--- src/rtl/sram_arbiter.sv ---
// rtl/sram_arbiter.sv - two-port round-robin arbiter in front of sram_ctrl
// Define SRAM_ARB_FIXED_PRIO_EN for fixed priority (port 0 wins every tie).
module sram_arbiter #(
    parameter int AW = 19,
    parameter int DW = 8
) (
    input  logic          clk,
    input  logic          reset,
    input  logic          req0,
    input  logic          req1,
    input  logic          we0,
    input  logic          we1,
    input  logic [AW-1:0] addr0,
    input  logic [AW-1:0] addr1,
    input  logic [DW-1:0] wdata0,
    input  logic [DW-1:0] wdata1,
    output logic          ack0,
    output logic          ack1,
    output logic [DW-1:0] rdata0,
    output logic [DW-1:0] rdata1,
    output logic          busy,
    output logic          mem,
    output logic          rw,
    output logic [AW-1:0] addr,
    output logic [DW-1:0] data_f2s,
    input  logic          ready,
    input  logic [DW-1:0] data_s2f
);

    typedef enum logic [1:0] {
        S_IDLE,
        S_ISSUE,
        S_WAIT,
        S_DONE
    } state_t;

    state_t state, state_nxt;
    logic   owner;
    logic   grant_any;
    logic   grant1;

`ifdef SRAM_ARB_FIXED_PRIO_EN
    assign grant1 = req1 & ~req0;
`else
    logic last;

    // On a tie, port 1 wins only when port 0 was granted last
    assign grant1 = req1 & (~req0 | ~last);

    always_ff @(posedge clk) begin
        if (reset) begin
            last <= 1'b1;
        end else if (grant_any) begin
            last <= grant1;
        end
    end
`endif

    assign grant_any = (state == S_IDLE) & ready & (req0 | req1);

    always_comb begin
        state_nxt = state;
        case (state)
            S_IDLE:  if (grant_any) state_nxt = S_ISSUE;
            S_ISSUE: state_nxt = S_WAIT;
            S_WAIT:  if (ready) state_nxt = S_DONE;
            S_DONE:  state_nxt = S_IDLE;
            default: state_nxt = S_IDLE;
        endcase
    end

    always_ff @(posedge clk) begin
        if (reset) begin
            state    <= S_IDLE;
            owner    <= 1'b0;
            rw       <= 1'b1;
            addr     <= '0;
            data_f2s <= '0;
            rdata0   <= '0;
            rdata1   <= '0;
        end else begin
            state <= state_nxt;
            if (grant_any) begin
                owner    <= grant1;
                rw       <= grant1 ? ~we1 : ~we0;
                addr     <= grant1 ? addr1 : addr0;
                data_f2s <= grant1 ? wdata1 : wdata0;
            end
            // Capture on the WAIT->DONE edge so rdata is valid alongside ack
            if (state == S_WAIT && ready && rw) begin
                if (owner) rdata1 <= data_s2f;
                else       rdata0 <= data_s2f;
            end
        end
    end

    assign mem  = (state == S_ISSUE);
    assign busy = (state != S_IDLE);
    assign ack0 = (state == S_DONE) & ~owner;
    assign ack1 = (state == S_DONE) & owner;

endmodule

--- config.mk ---
export PLATFORM = ihp-sg13g2
export DESIGN_NAME = sram_arbiter
export DESIGN_NICKNAME = d
export VERILOG_FILES = /design/src/rtl/sram_arbiter.sv
export SDC_FILE = /design/constraint.sdc
export NUM_CORES = 1
export LEC_CHECK = 0
export BUFFER_PORTS_ARGS = -buffer_cell sg13g2_buf_4
export CAP_MARGIN = 40
export CORE_UTILIZATION = 45
export CTS_CLUSTER_DIAMETER = 30
export CTS_CLUSTER_SIZE = 4
export DETAILED_ROUTE_END_ITERATION = 12
export HOLD_SLACK_MARGIN = 0.03
export MAX_ROUTING_LAYER = Metal4
export PLACE_DENSITY = 0.77
export RECOVER_POWER = 100
export SLEW_MARGIN = 20
export SYNTH_ARGS = -nofsm -noshare
export SYNTH_HDL_FRONTEND = slang
export SYNTH_SLANG_ARGS = --single-unit
--- constraint.sdc ---
create_clock -name clk -period 1.25 [get_ports clk]
set_input_delay 0.0625 -clock clk [delete_from_list [all_inputs] [get_ports clk]]
set_output_delay 0.0625 -clock clk [all_outputs]
set_load 0.02 [all_outputs]
==> impl_metrics.toml, run 1 <==
[run_status]
outcome = "completed"

[drt]
remaining_drc_errors = 0
drtPass1Iterations = 4
vias = 2594
wl_metal2_mm = 7.09
wl_metal4_um = 655
top_layer = "Metal4"
drtIter0Drc = 178
postRouteAntennaNets = 0
wl_metal3_mm = 4.75
wirelength_mm = 12.5
routedWlPerCell_um = 24.9
vias_per_cell = 5.17

[clock_tree]
cts_sinks = 48
cts_tree = "built"
cts_setup_buffers = 0
cts_buffers = 9
clkLatencyLatePin_ps = 220
clk_pin_slew_worst_paths_ps = 50
cts_max_level = 3
cts_buffer_depth = 2
cts_root_buf = "buf_4"

[yosys]
syn-instance-count = 258
ys_ff_latch = 48
ys_top_cells_by_count = "inv_1 (59), dfrbpq_1 (48), nand2_1 (37)"
synth.distinct_cells = 25
synth_top_area_share_pct = 55.1
yosys_warnings = 1
synth_ff_type = "dfrbpq_1"
synth.largest_area_cell = "dfrbpq_1"
synth_area_per_cell_um2 = 16.5
syn_area_um2 = 4270
synth-seq-area-share_pct = 55.1
synth_most_common_cell = "inv_1"
yosys-top-cells-area = "dfrbpq_1 (55%), a221oi_1 (9.2%), inv_1 (7.5%)"

[layout]
n_antenna_cell = 0
nNetsFinal = 573
area_growth_pct = 64.9
drive_above_1_share_pct = 17.5
utilization_pct = 76.8

[floorplan]
tapCellCount = 0
coreArea_um2 = 9160
start_util_pct = 46.6
ios = 117
row_count = 25
fp.dieH_um = 132
die_area_um2 = 17500
die_w_um = 132

[sta]
drv_slew = 0
rsz0062_at_grt = "yes"
fin_tns_setup_ps = 0
drv_fanout = 0
skew_ps = 3.48
post-route-min-period_ps = 1180
setup_viol = 0
worstMarginPinSlew_ps = 262
hold_viol = 0
slew_headroom_pct = 89.6
fin_ws_ps = 68.1
fmax_mhz = 846
fin_crit_sh_pct = 94.5

[global_routing]
grt_pass1_wl_mm = 19.1
grt.total_usage_pct = 13.8
grt_pass1_vias = 2733
grt-ovfl-total = 0
antenna_found_initial = 0
grt_max_degree = 9

[power_and_ir_drop]
clockPowerShare_pct = 16.9
combPwrFrac_pct = 17.4
leakage_nw = 197
power.switching_w = 0.000650
ir_worst_vdd_v = 0.00429
power.density_nw_per_um2 = 487
intPower_w = 0.00278
seqPwrFrac_pct = 65.8
swShare_pct = 18.9

[worst_setup_path]
start_kind = "register"
arrival_ps = 1250
setup.worst_path.end_class = "register"
worstSetupPathType = "register to register"
required_ps = 1320
cp_max_fo = 8

[hold_path]
min_path_type = "primary input to register"

[place]
gp_congestion = 0.701
io_buffers = 116
post-dp-hpwl_mm = 8.83
place_ws_ps = 107

[run]
maxCapViolCount = 0
[timing repair]
action | 4_1_cts | 5_1_grt
hold buffers | 61 | 0
setup endpoints to repair | 0 | 12
resized for setup | 0 | 3
hold endpoints to repair | 42 | 0
[logic make-up after synthesis]
family,share of synthesized area (%)
xor+xnor,0.340
buf+inv,12.2
other cells,0.170
simple gates,11.8
flops,55.1
compound gates,20.4
[cells in the final DEF (no fill, tap or decap), types with 4 or more instances in the layout]
master,n
dfrbpq_1,48
a221oi_1,27
buf_4,78
nor2b_1,4
nor2_1,6
tiehi,48
nand2_1,37
buf_1,69
inv_1,59
a21oi_1,41
dlygate4sd3_1,61
nor3_1,4
[worst max-delay path, stage by stage (launching register included)]
cell,delay [ps]
dfrbpq_1,230
nor2_2,120
inv_4,60
nor4_2,240
buf_2,190
a21oi_1,70
a221oi_1,120
[layout make-up]
type	count	area (um^2)
clock buffers	9	131
flip-flops and latches	48	2350
fillers	379	2120
inverters	60	332
repair buffers	202	2530
tie cells	48	348
multi-input cells	135	1350
[metrics by stage]
stage / hold slack, ps / total power, W / area, um^2 / std cells
after detailed placement: 229 / 0.00282 / 6290 / 432
after global routing: 39.6 / 0.00357 / 7040 / 502
final: 44.9 / 0.00343 / 7040 / 502
after floorplan: 168 / 0.00251 / 4610 / 305
after CTS: 30.1 / 0.00351 / 7410 / 502
after global placement: 217 / 0.00280 / 6290 / 432
[routing by layer]
| metal | GRT usage, % | vias up |
|---|---|---|
| Metal1 | - | 1340 |
| Metal2 | 28.1 | 1142 |
| Metal3 | 13.0 | 112 |
| Metal4 | 0.565 | 0 |
| Metal5 | - | - |
[power by group through the flow]
stage	clock, W	combinational [W]	sequential (W)
5_1_grt	0.000659	0.000646	0.00226
3_5_place_dp	0	0.000527	0.00229
4_1_cts	0.000596	0.000649	0.00226
2_1_floorplan	0	0.000177	0.00233
6_report	0.000578	0.000597	0.00226
3_3_place_gp	0	0.000515	0.00229
[path summary, 6_finish.rpt]
path             start        end  slack [ps]  cells past startpoint
min reg2reg  rdata1[7]  rdata1[7]         300                      2
max           state[0]   addr[15]          70                      6
max reg2reg   state[0]   addr[15]          70                      6
min          addr1[10]   addr[10]          40                      3
[flip-flops by register name (all words and copies together), names as in the netlist]
signal / count
rdata0: 8
data_f2s: 8
last: 1
rdata1: 8
addr: 19
rw: 1
state: 2
owner: 1
Note: power is estimated with default switching activity, not from simulation.
==> inputs of run 2 (changes only) <==
--- a/config.mk
+++ b/config.mk
@@ -8,13 +8,14 @@
 export BUFFER_PORTS_ARGS = -buffer_cell sg13g2_buf_4
 export CAP_MARGIN = 40
 export CORE_UTILIZATION = 45
-export CTS_CLUSTER_DIAMETER = 30
+export CTS_CLUSTER_DIAMETER = 40
 export CTS_CLUSTER_SIZE = 4
 export DETAILED_ROUTE_END_ITERATION = 12
 export HOLD_SLACK_MARGIN = 0.03
 export MAX_ROUTING_LAYER = Metal4
 export PLACE_DENSITY = 0.77
 export RECOVER_POWER = 100
+export SETUP_SLACK_MARGIN = 0.4
 export SLEW_MARGIN = 20
 export SYNTH_ARGS = -nofsm -noshare
 export SYNTH_HDL_FRONTEND = slang
==> run 2 against run 1 <==
Clock power rose by 7.8%. Routed wire length rose by 38%. Largest power group unchanged. Maximum frequency fell by 2.4%. Clock skew rose by 12 ps. Register-to-register slack got worse by 30 ps. Critical path depth rose by 2. Flip-flop and latch count did not move. Core utilization rose by 9.1 points.
==> impl_metrics.toml, run 2 (synthesized netlist as in run 1, its figures left out) <==
[layout]
nNetsFinal = 611
drive_above_1_share_pct = 29.8
n_antenna_cell = 0
largest_reg_flops = 19
final-instance-count-excl-fill = 540
nFillCells = 278
regMostFlops = "addr"
multi_input_area_um2 = 1580
layout_common_cells = "buf_1 (81), buf_4 (80), dlygate4sd3_1 (61), inv_1 (60), tiehi (48)"
fin_area_um2 = 7870
regArea_um2 = 2350
area_growth_pct = 84.3
final_common_cell = "buf_1"

[run]
maxCapViolCount = 0

[drt]
wirelength_mm = 17.2
drtIter0Drc = 352
vias_per_cell = 5.91
postRouteAntennaNets = 0
routedWlPerCell_um = 31.9
remaining_drc_errors = 0
drtPass1Iterations = 4
vias = 3190

[power_and_ir_drop]
power.density_nw_per_um2 = 465
ir_worst_vdd_v = 0.00772
p_total_w = 0.00366
leakage_nw = 170

[floorplan]
start_util_pct = 46.6
ios = 117
coreArea_um2 = 9160
die_area_um2 = 17500
fp.dieH_um = 132
tapCellCount = 0
die_w_um = 132
row_count = 25

[worst_setup_path]
r2r.worst_path.cells = 8
cp_top_family = "buffers and inverters"
arrival_ps = 1280
required_ps = 1320
cp_max_fo = 4
crit_slowest_cell = "dfrbpq_1"
timing.rr.start = "state[0]"
slowest_delay_ps = 200
crit_chain = "nor2_2, inv_1, nor4_2, buf_2, buf_1, buf_8, a21oi_2, a221oi_1"
r2r_slack_ps = 40
setup.worst_path.end_class = "register"
worstSetupPathType = "register to register"
r2r-end = "addr[12]"
worst-path-buf-inv = 4
start_kind = "register"

[place]
post-dp-hpwl_mm = 8.55
gp_congestion = 0.680
io_buffers = 116
dp.cells = 433
post_dp_cell_area_um2 = 6330

[sta]
skew_ps = 15.7
holdWs_ps = 46.3
slew_headroom_pct = 88.6
fmax_mhz = 826
fin_crit_sh_pct = 96.9
worstMarginPinSlew_ps = 287
rsz0062_at_grt = "yes"
fin_tns_setup_ps = 0
drv_fanout = 0
setup_viol = 0
hold_viol = 0
drv_slew = 0
post-route-min-period_ps = 1210

[hold_path]
hold_depth = 3
holdPathEnd = "addr[16]"
hold_path.startpoint = "addr0[16]"
min_path_type = "primary input to register"

[clock_tree]
cts_root_buf = "buf_4"
cts_buffers = 9
cts_buffer_depth = 2
cts_max_level = 3
cts_tree = "built"
clk_pin_slew_worst_paths_ps = 50
clkLatencyLatePin_ps = 240
cts_sinks = 48

[global_routing]
grt_max_degree = 9
grt.total_usage_pct = 15.8
antenna_found_initial = 0
grt-ovfl-total = 0
grt_pass1_wl_mm = 21.9
grt_pass1_vias = 3031

[run_status]
outcome = "completed"
-- run 2: cell count changes in the layout (fill, tap and decap cells not counted), moves of 2 or more --
| cell | delta |
|---|---|
| nand2_1 | -13 |
| buf_2 | +7 |
| buf_8 | +16 |
| a21oi_2 | +32 |
| buf_1 | +12 |
| nand2_2 | +13 |
| buf_4 | +2 |
| a21oi_1 | -32 |
-- run 2: worst max-delay path by stage --
stage	cells after the start	end	slack [ps]	startpoint
final	8	addr[12]	40	state[0]
after global routing	8	addr[12]	-20	state[0]
after CTS	7	addr[16]	220	state[0]
after detailed placement	7	addr[4]	110	state[0]
after global placement	7	addr[2]	190	state[0]
after floorplan	7	addr[16]	70	state[1]
-- run 2: timing repair --
item / in CTS / in global routing
pin swaps: 8 / 26
hold buffers: 61 / 0
hold endpoints to repair: 45 / 0
gates cloned: 0 / 0
setup buffers: 27 / 10
endpoints found under the setup margin: 47 / 51
gates resized for setup: 43 / 48
-- run 2: metal layers --
layer	wire [um]	global-route usage [%]	share of wire, %
Metal5	0	-	0
Metal4	2090	1.18	12
Metal3	6060	14.0	35
Metal2	9060	32.9	53
-- run 2: layout make-up --
| cell class | instances | share of cell area [%] |
|---|---|---|
| inverters | 60 | 4.15 |
| multi-input cells | 135 | 20.1 |
| tie cells | 48 | 4.43 |
| flip-flops and latches | 48 | 29.9 |
| repair buffers | 240 | 39.8 |
| clock buffers | 9 | 1.66 |
-- run 2: worst min-delay path, delay by kind of cell --
| family | cells | cell delay [ps] |
|---|---|---|
| buffers and inverters | 2 | 100 |
| AOI/OAI and AO/OA | 1 | 80 |
-- run 2: power breakdown --
part / switching (W) / internal, W / total [W]
registers: 0.0000608 / 0.00221 / 0.00227
clock network: 0.000357 / 0.000266 / 0.000623
logic: 0.000378 / 0.000389 / 0.000767
total: 0.000796 / 0.00286 / 0.00366
-- run 2: stage by stage --
step	setup WS, ps	utilization [%]
floorplan	70.7	-
global placement	192	69.1
detailed placement	109	69.1
CTS	218	86.6
global route	-15.4	85.9
finish	38.8	85.9
==> inputs of run 3 (changes only) <==
--- a/config.mk
+++ b/config.mk
@@ -7,6 +7,7 @@
 export LEC_CHECK = 0
 export BUFFER_PORTS_ARGS = -buffer_cell sg13g2_buf_4
 export CAP_MARGIN = 40
+export CORE_MARGIN = 22
 export CORE_UTILIZATION = 45
 export CTS_CLUSTER_DIAMETER = 40
 export CTS_CLUSTER_SIZE = 4
==> run 3 against run 2 <==
Count of clock-buffer cells in the layout unchanged. Cell count down 4.1%. Register-to-register slack better by 99 ps. Critical path depth down 1. First-iteration DRC count down 40%. Flip-flop and latch count unchanged. Hold slack better by 54 ps. Design area down 3.5%. Critical path type unchanged. Critical endpoint is now rdata0[4].
==> impl_metrics.toml, run 3 (synthesized netlist as in run 1, its figures left out) <==
[run_status]
outcome = "completed"

[power_and_ir_drop]
ir_worst_vdd_v = 0.00644
leakage_nw = 177
power.density_nw_per_um2 = 470

[drt]
postRouteAntennaNets = 0
vias_per_cell = 5.45
routedWlPerCell_um = 28.8
drtPass1Iterations = 4
vias = 2822
wirelength_mm = 14.9
drtIter0Drc = 212
remaining_drc_errors = 0

[layout]
layout_common_cells = "buf_4 (81), buf_1 (66), dlygate4sd3_1 (63), inv_1 (59), tiehi (48)"
final_common_cell = "buf_4"
final-instance-count-excl-fill = 518
nNetsFinal = 589
n_antenna_cell = 0
nFillCells = 327
utilization_pct = 82.9
drive_above_1_share_pct = 28.2
regMostFlops = "addr"
multi_input_area_um2 = 1550
regArea_um2 = 2350
largest_reg_flops = 19
area_growth_pct = 77.9

[global_routing]
antenna_found_initial = 0
grt_pass1_wl_mm = 21.4
grt.total_usage_pct = 13.8
grt_pass1_vias = 2845
grt_use_metal4_pct = 0.733
gr-max-usage-layer = "Metal2"
use_metal2_pct = 28.6
grt_util_metal3_pct = 12.5
grt-ovfl-total = 0
grt_max_degree = 9

[worst_setup_path]
cp-endpoint = "rdata0[4]"
cp_max_fo = 8
setup.worst_path.end_class = "register"
r2r_slack_ps = 140
r2r-end = "rdata0[4]"
slowest_delay_ps = 190
crit_start = "state[0]"
required_ps = 1350
crit_top_cell = "buf_1"
timing.rr.start = "state[0]"
arrival_ps = 1210
start_kind = "register"
r2r.worst_path.cells = 7
crit_chain = "buf_1, buf_1, nand2b_1, nor3_1, buf_8, nand2_1, a21oi_1"
worstSetupPathType = "register to register"
crit_slowest_cell = "dfrbpq_1"

[sta]
rsz0062_at_grt = "yes"
skew_ps = 6.29
hold_viol = 0
slew_headroom_pct = 91.1
fin_ws_ps = 137
drv_fanout = 0
fin_crit_sh_pct = 89.0
post-route-min-period_ps = 1110
fmax_mhz = 899
drv_slew = 0
fin_tns_setup_ps = 0
worstMarginPinSlew_ps = 224
holdWs_ps = 101
setup_viol = 0

[floorplan]
row_count = 25
coreArea_um2 = 9160
die_w_um = 141
tapCellCount = 0
die_area_um2 = 20000
start_util_pct = 46.6
fp.dieH_um = 141
ios = 117

[clock_tree]
clk_pin_slew_worst_paths_ps = 50
cts_buffers = 9
clkLatencyLatePin_ps = 230
cts_root_buf = "buf_4"
cts_sinks = 48
cts_max_level = 3
cts_tree = "built"
cts_buffer_depth = 2

[place]
place_ws_ps = 79.4
dp.cells = 432
post-dp-hpwl_mm = 9.15
gp_congestion = 0.698
io_buffers = 116

[hold_path]
min_path_type = "primary input to register"

[run]
maxCapViolCount = 0
-- run 3: cell types whose count changed in the layout (fill, tap and decap cells not counted), moves of 2 or more --
cell           delta
buf_8             -9
buf_1            -15
buf_2             -2
dlygate4sd3_1     +2
a21oi_2           -4
a21oi_1           +4
-- run 3: final cells by class --
type	instances	share of cell area [%]
timing repair buffer	218	37.9
sequential	48	31.0
multi-input combinational	135	20.4
tie	48	4.59
inverter	60	4.37
clock buffer	9	1.72
-- run 3: worst max-delay path, delay by kind of cell (launching register included) --
| kind | cells | cell delay, ps |
|---|---|---|
| AOI/OAI and AO/OA | 1 | 70 |
| buffers and inverters | 3 | 320 |
| DFF | 1 | 190 |
| and+or+nand+nor | 3 | 410 |
-- run 3: worst min-delay path by stage --
stage | end | slack (ps) | depth (start not counted) | start
floorplan | rdata0[0] | 170 | 2 | data_s2f[0]
global placement | state[1] | 240 | 2 | reset
detailed placement | state[1] | 240 | 2 | reset
CTS | state[0] | 60 | 3 | req1
global route | state[0] | 100 | 3 | req1
finish | state[0] | 100 | 3 | req1
-- run 3: where the power goes --
part	total, W	internal [W]	switching (W)
combinational	0.000690	0.000359	0.000331
sequential	0.00227	0.00221	0.0000557
clock	0.000610	0.000266	0.000345
-- run 3: what timing repair did --
| item | in CTS | in global routing |
|---|---|---|
| pin swaps | 4 | 8 |
| gates resized for setup | 38 | 37 |
| endpoints found under the setup margin | 48 | 50 |
| hold buffers | 63 | 0 |
| setup buffers | 12 | 2 |
| cloned | 0 | 0 |
| endpoints found under the hold margin | 46 | 0 |
-- run 3: per-layer routing --
metal	wire [um]	vias to the layer above
Metal5	0	-
Metal4	1110	0
Metal3	5460	144
Metal1	-	1377
Metal2	8360	1301
-- run 3: stage by stage --
step	power, W	cell area [um^2]
floorplan	0.00252	4680
global placement	0.00281	6320
detailed placement	0.00282	6320
CTS	0.00358	7790
global route	0.00368	7590
finish	0.00357	7590
